<file path="src/rtl/misc.sv">
// Shared definitions for the stopwatch codebase slice.
//   stopwatch_state_t  : controller states
//   DIGIT*_MAX_DEFAULT : default last value of each display digit before wrap
//   FREQUENCY_10HZ     : 50 MHz clock cycles per 10 Hz timer period
package misc;

    typedef enum logic [1:0] {
        CLEARED,
        RUNNING,
        STOPPED,
        LAP
    } stopwatch_state_t;

    localparam int unsigned DIGIT0_MAX_DEFAULT = 9;
    localparam int unsigned DIGIT1_MAX_DEFAULT = 15;
    localparam int unsigned FREQUENCY_10HZ     = 5_000_000;

endpackage

</file>
<file path="src/rtl/digit_counter.sv">
// Single wrapping display digit, counting 0..MAX.
//   clock       : system clock
//   reset_s2_n  : asynchronous active-low reset, clears the value
//   clear       : synchronous clear to 0
//   enable      : advance by one (wrap to 0 after MAX)
//   value[3:0]  : current digit value
//   carry       : combinational, high when enabled at MAX (next digit advances)
module digit_counter #(
    parameter int unsigned MAX = 9
) (
    input  logic       clock,
    input  logic       reset_s2_n,
    input  logic       clear,
    input  logic       enable,
    output logic [3:0] value,
    output logic       carry
);

    localparam logic [3:0] MAX_VALUE = 4'(MAX);

    logic at_max;

    assign at_max = (value == MAX_VALUE);
    assign carry  = enable && at_max;

    always_ff @(posedge clock or negedge reset_s2_n) begin
        if (!reset_s2_n) begin
            value <= 4'd0;
        end else if (clear) begin
            value <= 4'd0;
        end else if (enable) begin
            value <= at_max ? 4'd0 : value + 4'd1;
        end
    end

endmodule

</file>
<file path="src/rtl/stopwatch_ctrl.sv">
// Two-digit stopwatch controller: tenths on hex0 (digit0), seconds on hex1 (digit1).
// Button 0 starts/stops, button 1 freezes a lap display while running or clears when stopped.
//   clock               : 50 MHz system clock
//   reset_s2_n          : synchronized reset, asynchronous, active-low
//   start_stop_pressed  : single-cycle pressdown pulse, button 0
//   lap_clear_pressed   : single-cycle pressdown pulse, button 1
//   tick                : single-cycle 10 Hz timer elapsed flag
//   timer_enable        : enable for the 10 Hz timer
//   digit0 / digit1     : values shown on hex0 / hex1
//   running             : high in RUNNING or LAP
//   lap_active          : high in LAP (display frozen)
//   overflow            : sticky, count wrapped from max/max to 0/0
module stopwatch_ctrl
    import misc::*;
#(
    parameter int unsigned DIGIT0_MAX = DIGIT0_MAX_DEFAULT,
    parameter int unsigned DIGIT1_MAX = DIGIT1_MAX_DEFAULT
) (
    input  logic       clock,
    input  logic       reset_s2_n,
    input  logic       start_stop_pressed,
    input  logic       lap_clear_pressed,
    input  logic       tick,
    output logic       timer_enable,
    output logic [3:0] digit0,
    output logic [3:0] digit1,
    output logic       running,
    output logic       lap_active,
    output logic       overflow
);

    stopwatch_state_t state_q;
    stopwatch_state_t state_d;

    logic [3:0] count0;
    logic [3:0] count1;
    logic [3:0] lap0_q;
    logic [3:0] lap1_q;
    logic       carry0;
    logic       carry1;
    logic       count_tick;
    logic       lap_pulse;
    logic       clear_count;
    logic       lap_capture;

    // Ticks count off the registered state, so a tick coinciding with a stop pulse still counts
    // and a stale elapse after the timer is disabled is dropped.
    assign count_tick = tick && ((state_q == RUNNING) || (state_q == LAP));

    // start/stop wins over a simultaneous lap/clear pulse.
    assign lap_pulse   = lap_clear_pressed && !start_stop_pressed;
    assign clear_count = lap_pulse && (state_q == STOPPED);
    assign lap_capture = lap_pulse && (state_q == RUNNING);

    digit_counter #(
        .MAX(DIGIT0_MAX)
    ) u_tenths (
        .clock      (clock),
        .reset_s2_n (reset_s2_n),
        .clear      (clear_count),
        .enable     (count_tick),
        .value      (count0),
        .carry      (carry0)
    );

    digit_counter #(
        .MAX(DIGIT1_MAX)
    ) u_seconds (
        .clock      (clock),
        .reset_s2_n (reset_s2_n),
        .clear      (clear_count),
        .enable     (carry0),
        .value      (count1),
        .carry      (carry1)
    );

    always_comb begin
        state_d = state_q;
        unique case (state_q)
            CLEARED: begin
                if (start_stop_pressed) state_d = RUNNING;
            end
            RUNNING: begin
                if (start_stop_pressed) state_d = STOPPED;
                else if (lap_clear_pressed) state_d = LAP;
            end
            LAP: begin
                if (start_stop_pressed) state_d = STOPPED;
                else if (lap_clear_pressed) state_d = RUNNING;
            end
            STOPPED: begin
                if (start_stop_pressed) state_d = RUNNING;
                else if (lap_clear_pressed) state_d = CLEARED;
            end
            default: state_d = CLEARED;
        endcase
    end

    // State plus registered status outputs, lap latch and sticky overflow.
    always_ff @(posedge clock or negedge reset_s2_n) begin
        if (!reset_s2_n) begin
            state_q      <= CLEARED;
            timer_enable <= 1'b0;
            running      <= 1'b0;
            lap_active   <= 1'b0;
            overflow     <= 1'b0;
            lap0_q       <= 4'd0;
            lap1_q       <= 4'd0;
        end else begin
            state_q      <= state_d;
            timer_enable <= (state_d == RUNNING) || (state_d == LAP);
            running      <= (state_d == RUNNING) || (state_d == LAP);
            lap_active   <= (state_d == LAP);

            if (clear_count) begin
                overflow <= 1'b0;
            end else if (carry1) begin
                overflow <= 1'b1;
            end

            // Captures the pre-increment count when a tick lands on the lap pulse.
            if (lap_capture) begin
                lap0_q <= count0;
                lap1_q <= count1;
            end
        end
    end

    // Selects between flops only; lap_active mirrors state_q == LAP.
    assign digit0 = lap_active ? lap0_q : count0;
    assign digit1 = lap_active ? lap1_q : count1;

endmodule

</file>
<file path="config.mk">
export PLATFORM = ihp-sg13g2
export DESIGN_NAME = stopwatch_ctrl
export DESIGN_NICKNAME = d
export VERILOG_FILES = /design/src/rtl/misc.sv /design/src/rtl/digit_counter.sv /design/src/rtl/stopwatch_ctrl.sv
export SDC_FILE = /design/constraint.sdc
export NUM_CORES = 1
export LEC_CHECK = 0
export BUFFER_PORTS_ARGS = -buffer_cell sg13g2_buf_2
export CORE_AREA = 20 20 83 86
export CTS_CLUSTER_DIAMETER = 200
export CTS_CLUSTER_SIZE = 7
export DETAILED_ROUTE_END_ITERATION = 8
export DIE_AREA = 0 0 103 106
export PLACE_DENSITY = 0.67
export REMOVE_ABC_BUFFERS = 1
export SLEW_MARGIN = 15
export SYNTH_ARGS = -nofsm -noshare
export SYNTH_HDL_FRONTEND = slang
export SYNTH_SLANG_ARGS = --single-unit
</file>
<file path="constraint.sdc">
create_clock -name clock -period 1.9 [get_ports clock]
set_clock_uncertainty 0.1 [all_clocks]
set_input_delay 0.285 -clock clock [delete_from_list [all_inputs] [get_ports clock]]
set_output_delay 0.285 -clock clock [all_outputs]
set_load 0.1 [all_outputs]
</file>
==> results.md, run 1 <==
- Global route overflow: 0
- Count of antenna-violating nets left after detailed routing: 0
- Final hold violation count: 0
- Main synth FF type: sg13g2_dfrbpq_1
- Post-synthesis cell type count: 23
- Count of cells resized by post-cts repair: 0
- Metal3 Resource Use GR: 6.62%
- Total Nets Final: 121
- Data required, critical path: 1.51 ns
- Detail Placement HPWL: 2160 um
- Area of the core: 0.00377 mm2
- Initial antenna violation count: 0
- Rows: 16
- Most area-hungry cell type in the Yosys netlist: sg13g2_dfrbpq_1
- Post-route minimum period: 1.43 ns
- Setup TNS Final: 0 ns
- Well-Tap Cells: 0
- Number of instances in the synthesized netlist: 90
- Routability congestion estimate from global placement: 0.504
- Count of input and output buffers: 16
- Fin crit share: 75.5%
- Full die area: 0.0109 mm2
- Path class of the lowest-slack min-delay path: input port to flip-flop
- Insertion delay to the later sink of the worst-skew pair: 0.19 ns
- Minimum hold slack: 0.172 ns
- TritonCTS buffer count: 5
- Clock tree from TritonCTS: done
- Cell Pwr Density: 922 mW/mm2
- Endpoints failing setup: 0
- Setup repair after global routing missed its margin: false
- Number of global-route vias before repair: 751
- Flip-flop and latch count after synthesis: 20
- Global Route Usage Sum: 4.19%
- Max-cap violations: 0
- Pin count of the biggest net entering global routing: 9
- Remaining DRCs: 0
- Number of post-CTS setup repair buffers: 0
- Critical Path Sink Type: output port
- Initial Util: 46.5%
- Cell area after layout: 0.00197 mm2
- Max-fanout violation count: 0
- Top achievable clock speed: 697 MHz
- Run status: completed
- Number of top-level pins: 17
- DRT iter0 DRCs: 53
- Average routed wire per standard cell: 24.9 um
- Kind of start point of the critical path: flip-flop
- Post-synthesis sequential area ratio: 55.8%
- First-pass DRT Iterations: 4
- Most area-consuming cells after synthesis: sg13g2_dfrbpq_1, sg13g2_mux2_1, sg13g2_o21ai_1, sg13g2_nand2_1, sg13g2_xnor2_1
- Hold-fix buffer count after cts: 0
- Die outline height: 106 um
- Worst setup path category: flip-flop to output port
- Grt Metal4 use: 0%
- Instance area after placement: 0.00192 mm2
- Wire length of the first global-routing pass: 4760 um
- Ratio of routed vias to standard cells: 6.06
- Cell types with the highest counts after synthesis: sg13g2_dfrbpq_1, sg13g2_mux2_1, sg13g2_nand2_1, sg13g2_o21ai_1, sg13g2_nor2_1
- Count leader, synth: sg13g2_dfrbpq_1
- GR Util Metal2: 10.8%
- Final antenna diode count: 0
- H-Tree Depth: 2
- Maximum number of buffers from clock root to sink: 2
- Tightest slew margin relative to the limit: 88.9%
- Number of vias in the routed layout: 691
- Total clock sinks: 20
- Average instance area after synthesis: 19.5 um2
- Clock transition at the registers of the reported paths: 0.06 ns
- Max VDD drop: 5880 uV
- Cell area after synthesis: 0.00176 mm2
- Horizontal die dimension: 103 um
- Total wire length: 2840 um
- Clock Tree Root: sg13g2_buf_2
- Final max-slew violation count: 0
- Data arrival, critical path: 1.05 ns
- Worst-Margin Slew: 0.278 ns
- Crit-path max FO: 8
- Warning count from the yosys run: 1
- Share of layout cells above drive strength 1: 21.9%
- Area delta synth->final: 12.0%
- Leakage dissipation: 0.121 uW
- Area share of the largest cell type after synthesis: 55.8%
- Busiest metal layer after global routing: Metal2
registers in the layout, indices dropped and copies added, names as in the netlist:
signal           cells
lap0_q               4
overflow             1
running              1
lap1_q               4
u_seconds.value      4
u_tenths.value       4
state_q              1
lap_active           1
path summary, 6_finish.rpt:
kind / from / end / slack [ns] / cells after the start
max in group asynchronous: reset_s2_n / lap1_q[0] / 1.19 / 2
worst max-delay path: lap_active / digit0[0] / 0.47 / 3
worst max register to register: u_tenths.value[0] / overflow / 0.71 / 4
worst min-delay path: lap_clear_pressed / state_q[1] / 0.17 / 2
min in group asynchronous: reset_s2_n / u_seconds.value[2] / 0.21 / 1
worst min register to register: lap1_q[0] / lap1_q[0] / 0.19 / 2
through the flow:
stage / setup WS, ns / util (%) / cells / total power, uW
floorplan: 0.0283 / - / 86 / 1520
global placement: 0.610 / 50.9 / 109 / 1680
detailed placement: 0.585 / 50.9 / 109 / 1690
CTS: 0.440 / 52.1 / 114 / 1830
global route: 0.380 / 52.1 / 114 / 1900
finish: 0.465 / 52.1 / 114 / 1810
critical path: stages (launching register included):
cell and delay [ns]:
sg13g2_dfrbpq_1 0.22, sg13g2_buf_1 0.22, sg13g2_mux2_2 0.23, sg13g2_buf_2 0.19
logic make-up after synthesis:
kind of cell / synth area share [%]
AO/OA/AOI/OAI: 5.68
XOR/XNOR: 4.96
buffers and inverters: 3.00
flip-flops: 55.8
multiplexers: 13.6
AND/OR/NAND/NOR: 16.9
layout make-up:
| class | instances | area [um2] |
|---|---|---|
| multi-input combinational | 62 | 724 |
| clock buffer | 5 | 45.4 |
| sequential | 20 | 980 |
| inverter | 4 | 21.8 |
| timing repair buffer | 23 | 196 |
| fill | 221 | 1810 |
layout by cell type, fill, tap and decap left out, drive strengths merged:
master,count
buf,28
dfrbpq,20
mux2,13
nand2,9
o21ai,9
nor2,5
inv,4
xor2,3
nand2b,3
xnor2,3
nor3,3
nor4,3
nor2b,2
nand3,2
nand3b,2
a21oi,2
and2,1
nand4,1
or2,1
per-layer routing:
| metal | routed length [um] | vias up |
|---|---|---|
| Metal3 | 1300 | 8 |
| Metal4 | 40 | 0 |
| Metal5 | 0 | - |
| Metal2 | 1500 | 312 |
| Metal1 | - | 371 |
power breakdown:
| part | internal, uW | switching [uW] |
|---|---|---|
| registers | 787 | 77.7 |
| logic | 223 | 588 |
| clock network | 52.3 | 85.9 |
| total | 1060 | 752 |
Power figures use the tool's default switching activity.
==> run 2, diff against run 1 <==
--- a/config.mk
+++ b/config.mk
@@ -11,7 +11,7 @@
 export CTS_CLUSTER_SIZE = 7
 export DETAILED_ROUTE_END_ITERATION = 8
 export DIE_AREA = 0 0 103 106
-export PLACE_DENSITY = 0.67
+export PLACE_DENSITY = 0.7
 export REMOVE_ABC_BUFFERS = 1
 export SLEW_MARGIN = 15
 export SYNTH_ARGS = -nofsm -noshare
==> constraint.sdc (replaced) <==
create_clock -name clock -period 1.3 [get_ports clock]
set_clock_uncertainty 0.1 [all_clocks]
set_input_delay 0.195 -clock clock [delete_from_list [all_inputs] [get_ports clock]]
set_output_delay 0.195 -clock clock [all_outputs]
set_load 0.1 [all_outputs]
==> run 2 against run 1 <==
Critical path depth unchanged. Cell count up 0.88%. Design area up 1.2%. Clock-buffer cell count unchanged. Largest cell class unchanged. Wire length down 0.85%. First-iteration DRC count down 43%. Global-route usage down 0.13 points. Die area unchanged. Clock power up 42%. Register-to-register slack worse by 0.52 ns. Combinational power up 45%.
==> results.md, run 2 (synthesized netlist as in run 1, its figures left out) <==
- Run status: completed
- Ratio of routed vias to standard cells: 6.26
- Remaining DRCs: 0
- Pin count of the biggest net entering global routing: 9
- Metal3 Wirelength: 1290 um
- Worst setup path category: flip-flop to output port
- Count of antenna-violating nets left after detailed routing: 0
- Cell area after layout: 0.00199 mm2
- Placement Setup Slack: 0.176 ns
- Detail Placement HPWL: 2210 um
- Total clock sinks: 20
- Worst-Margin Slew: 0.240 ns
- Area occupied by registers: 982 um2
- Minimum hold slack: 0.0854 ns
- Detail Route Metal4 WL: 68 um
- Number of global-route vias before repair: 748
- Path class of the lowest-slack min-delay path: input port to flip-flop
- Initial Util: 46.5%
- Minimum setup slack in the final design: 0.0728 ns
- Hold-fix buffer count after cts: 0
- Data arrival, critical path: 0.93 ns
- Routed Metal2 length: 1450 um
- Count of input and output buffers: 16
- Area of the core: 0.00377 mm2
- Initial antenna violation count: 0
- Tightest slew margin relative to the limit: 90.4%
- Critical Path Sink Type: output port
- Leakage dissipation: 0.122 uW
- Max VDD drop: 7000 uV
- Final standard cell count with taps included and fillers excluded: 115
- Total wire length: 2810 um
- Global route overflow: 0
- Most common library cell in the layout ignoring fill and taps: sg13g2_buf_2
- Clock Tree Root: sg13g2_buf_2
- Wire length of the first global-routing pass: 4690 um
- Post-route minimum period: 1.23 ns
- Area of combinational cells with multiple inputs: 724 um2
- Share of layout cells above drive strength 1: 24.3%
- Average routed wire per standard cell: 24.5 um
- Horizontal die dimension: 103 um
- Global Route Usage Sum: 4.07%
- Top achievable clock speed: 815 MHz
- Clock tree from TritonCTS: done
- Routability congestion estimate from global placement: 0.493
- Instance area after placement: 0.00194 mm2
- Number of post-CTS setup repair buffers: 0
- Rows: 16
- Die outline height: 106 um
- Total design power: 2660 uW
- Cell Count Post-Placement: 110
- Final antenna diode count: 0
- Insertion delay to the later sink of the worst-skew pair: 0.19 ns
- Fin crit share: 94.4%
- TritonCTS buffer count: 5
- Count of fill cells added during filler insertion: 213
- Setup repair after global routing missed its margin: false
- Final hold violation count: 0
- Max-cap violations: 0
- Data required, critical path: 1.00 ns
- H-Tree Depth: 2
- Number of vias in the routed layout: 720
- Final max-slew violation count: 0
- DRT iter0 DRCs: 30
- Cell Pwr Density: 1340 mW/mm2
- First-pass DRT Iterations: 4
- Kind of start point of the critical path: flip-flop
- Area delta synth->final: 13.3%
- Most used cells in the layout excluding fill and tap cells: sg13g2_buf_2, sg13g2_dfrbpq_1, sg13g2_mux2_1
- Clock transition at the registers of the reported paths: 0.06 ns
- Endpoints failing setup: 0
- Total Nets Final: 122
- Maximum number of buffers from clock root to sink: 2
- Crit-path max FO: 6
- Well-Tap Cells: 0
- Number of top-level pins: 17
- Full die area: 0.0109 mm2
- Max-fanout violation count: 0
[run 2: changes by cell type in the layout (fill, tap and decap cells not counted)]
cell and change:
sg13g2_buf_1 -1, sg13g2_dfrbpq_2 +1, sg13g2_buf_4 +2, sg13g2_dfrbpq_1 -1
[run 2: metrics by stage]
step,setup TNS [ns],utilization [%]
2_1_floorplan,-8.66,-
5_1_grt,0,52.7
6_report,0,52.7
3_3_place_gp,0,51.3
4_1_cts,0,52.6
3_5_place_dp,0,51.3
[run 2: final cells by class]
type                            count  area share (%)
Sequential cell                    20            49.3
Timing Repair Buffer               24            10.9
Inverter                            4            1.09
Multi-Input combinational cell     62            36.4
Clock buffer                        5            2.28
[run 2: worst max-delay path: stages, from the launching register on]
cell	delay, ns
sg13g2_dfrbpq_2	0.24
sg13g2_buf_2	0.14
sg13g2_mux2_1	0.17
sg13g2_buf_2	0.19
[run 2: path summary, 6_finish.rpt]
kind	startpoint	to	slack [ns]	cells past startpoint
worst max-delay path	lap_active	digit0[2]	0.07	3
worst min-delay path	lap_clear_pressed	state_q[1]	0.09	2
worst max register to register	running	lap0_q[2]	0.19	4
worst min register to register	lap1_q[0]	lap1_q[0]	0.19	2
max in group asynchronous	reset_s2_n	overflow	0.67	2
min in group asynchronous	reset_s2_n	lap1_q[3]	0.12	1
[run 2: timing repair]
item	in CTS	in global routing
hold endpoints to repair	0	0
endpoints found under the setup margin	3	1
gates resized for setup	1	1
gates cloned	0	0
[run 2: power by group]
group | switching [uW] | internal, uW | total, uW
clock | 120 | 76.4 | 196
sequential | 134 | 1150 | 1290
combinational | 836 | 341 | 1180
[run 2: per-layer routing]
| metal | part of all wire, % | track usage, % |
|---|---|---|
| Metal2 | 52 | 10.4 |
| Metal3 | 46 | 6.45 |
| Metal5 | 0.28 | 0 |
| Metal4 | 2.4 | 0 |
==> run 3, diff against run 2 <==
--- a/config.mk
+++ b/config.mk
@@ -12,6 +12,7 @@
 export DETAILED_ROUTE_END_ITERATION = 8
 export DIE_AREA = 0 0 103 106
 export PLACE_DENSITY = 0.7
+export RECOVER_POWER = 100
 export REMOVE_ABC_BUFFERS = 1
 export SLEW_MARGIN = 15
 export SYNTH_ARGS = -nofsm -noshare
==> run 3 against run 2 <==
Cell count stayed put. Total power is 0.48% lower. Non-clock buffer count stayed put. Worst setup slack better by 0.0011 ns. Sequential cell count stayed put. Hold slack better by 0.00071 ns. Combinational power hardly changed. Design area is 1.5% lower. Wire length is 0.36% lower. First-iteration DRC count is 3.3% higher. Global-route usage stayed put. Sequential power hardly changed.
==> results.md, run 3 (synthesized netlist as in run 1, its figures left out) <==
- Number of vias in the routed layout: 714
- Count of antenna-violating nets left after detailed routing: 0
- Crit-path max FO: 6
- H-Tree Depth: 2
- Run status: completed
- Final max-slew violation count: 0
- Number of post-CTS setup repair buffers: 0
- Fraction of power spent switching nets: 41.0%
- Worst setup path category: flip-flop to output port
- Leakage dissipation: 0.123 uW
- First-pass DRT Iterations: 4
- Area of combinational cells with multiple inputs: 706 um2
- Max VDD drop: 7000 uV
- Area of the core: 0.00377 mm2
- Worst-Margin Slew: 0.421 ns
- Wire length of the first global-routing pass: 4690 um
- Top achievable clock speed: 816 MHz
- Routability congestion estimate from global placement: 0.493
- Endpoints failing setup: 0
- Share of layout cells above drive strength 1: 20.0%
- Total wire length: 2800 um
- Max-cap violations: 0
- Final antenna diode count: 0
- Tightest slew margin relative to the limit: 83.2%
- Ratio of routed vias to standard cells: 6.21
- Cell Count Post-Placement: 110
- Initial antenna violation count: 0
- Clock Tree Root: sg13g2_buf_2
- Data required, critical path: 1.00 ns
- Initial Util: 46.5%
- Detail Placement HPWL: 2210 um
- Internal power: 1560 uW
- Final standard cell count with taps included and fillers excluded: 115
- Total clock sinks: 20
- Final hold violation count: 0
- Area delta synth->final: 11.7%
- Combinational cell fraction of total power: 44.0%
- Clock Power Share: 7.4%
- Fin crit share: 94.3%
- Insertion delay to the later sink of the worst-skew pair: 0.19 ns
- Cell Pwr Density: 1350 mW/mm2
- Total Nets Final: 122
- Die outline height: 106 um
- Total design power: 2650 uW
- Post-route minimum period: 1.23 ns
- Pin count of the biggest net entering global routing: 9
- Number of top-level pins: 17
- Full die area: 0.0109 mm2
- Count of fill cells added during filler insertion: 217
- Clock tree from TritonCTS: done
- Count of input and output buffers: 16
- Max-fanout violation count: 0
- Number of global-route vias before repair: 748
- Global route overflow: 0
- Rows: 16
- Setup repair after global routing missed its margin: false
- Maximum number of buffers from clock root to sink: 2
- Well-Tap Cells: 0
- Most used cells in the layout excluding fill and tap cells: sg13g2_buf_2, sg13g2_dfrbpq_1, sg13g2_mux2_1
- Global Route Usage Sum: 4.07%
- Setup TNS Final: 0 ns
- Relative contribution of sequential cells to total power: 48.5%
- Critical Path Sink Type: output port
- Post-route core utilization: 52.0%
- Horizontal die dimension: 103 um
- Kind of start point of the critical path: flip-flop
- Average routed wire per standard cell: 24.4 um
- Area occupied by registers: 982 um2
- Clock transition at the registers of the reported paths: 0.06 ns
- Path class of the lowest-slack min-delay path: input port to flip-flop
- Remaining DRCs: 0
- Data arrival, critical path: 0.93 ns
- Net Switching: 1080 uW
- DRT iter0 DRCs: 31
- TritonCTS buffer count: 5
- Minimum hold slack: 0.0861 ns
-- run 3: final timing paths --
kind / to / depth (start not counted) / slack, ns / start
max in group asynchronous: overflow / 2 / 0.62 / reset_s2_n
max reg2reg: lap0_q[2] / 4 / 0.12 / running
min reg2reg: lap1_q[0] / 2 / 0.19 / lap1_q[0]
min in group asynchronous: lap1_q[3] / 1 / 0.17 / reset_s2_n
max: digit0[2] / 3 / 0.07 / lap_active
min: state_q[1] / 2 / 0.09 / lap_clear_pressed
-- run 3: metal layers --
metal / wire length [um] / part of all wire, % / track usage [%] / up-vias
Metal5: 1 / 0.036 / 0 / -
Metal1: - / - / - / 376
Metal2: 1440 / 51 / 10.4 / 327
Metal4: 66 / 2.4 / 0 / 2
Metal3: 1300 / 46 / 6.45 / 9
-- run 3: power by group through the flow --
stage	logic (uW)	registers, uW	clock network [uW]
3_3_place_gp	1160	1290	0
4_1_cts	1180	1290	204
6_report	1170	1290	196
3_5_place_dp	1180	1300	0
2_1_floorplan	726	1490	0
5_1_grt	1240	1310	227
-- run 3: final cells by class --
class / instances / share of cell area, %
clock buffers: 5 / 2.31
inverters: 4 / 1.11
flip-flops and latches: 20 / 50.0
multi-input cells: 62 / 36.0
repair buffers: 24 / 10.5
-- run 3: worst max-delay path: stages (launching register included) --
cell and delay (ns):
sg13g2_dfrbpq_2 0.24, sg13g2_buf_2 0.14, sg13g2_mux2_1 0.17, sg13g2_buf_2 0.19
-- run 3: what timing repair did --
action                                  CTS  global route
endpoints found under the setup margin    3             1
gates resized for setup                   1             1
hold buffers                              0             0
pin swaps                                 0             0
-- run 3: through the flow --
| step | setup WS (ns) | area [um2] |
|---|---|---|
| floorplan | -0.572 | 1730 |
| global placement | 0.212 | 1940 |
| detailed placement | 0.176 | 1940 |
| CTS | 0.0498 | 1980 |
| global route | 0.00647 | 1960 |
| finish | 0.0739 | 1960 |
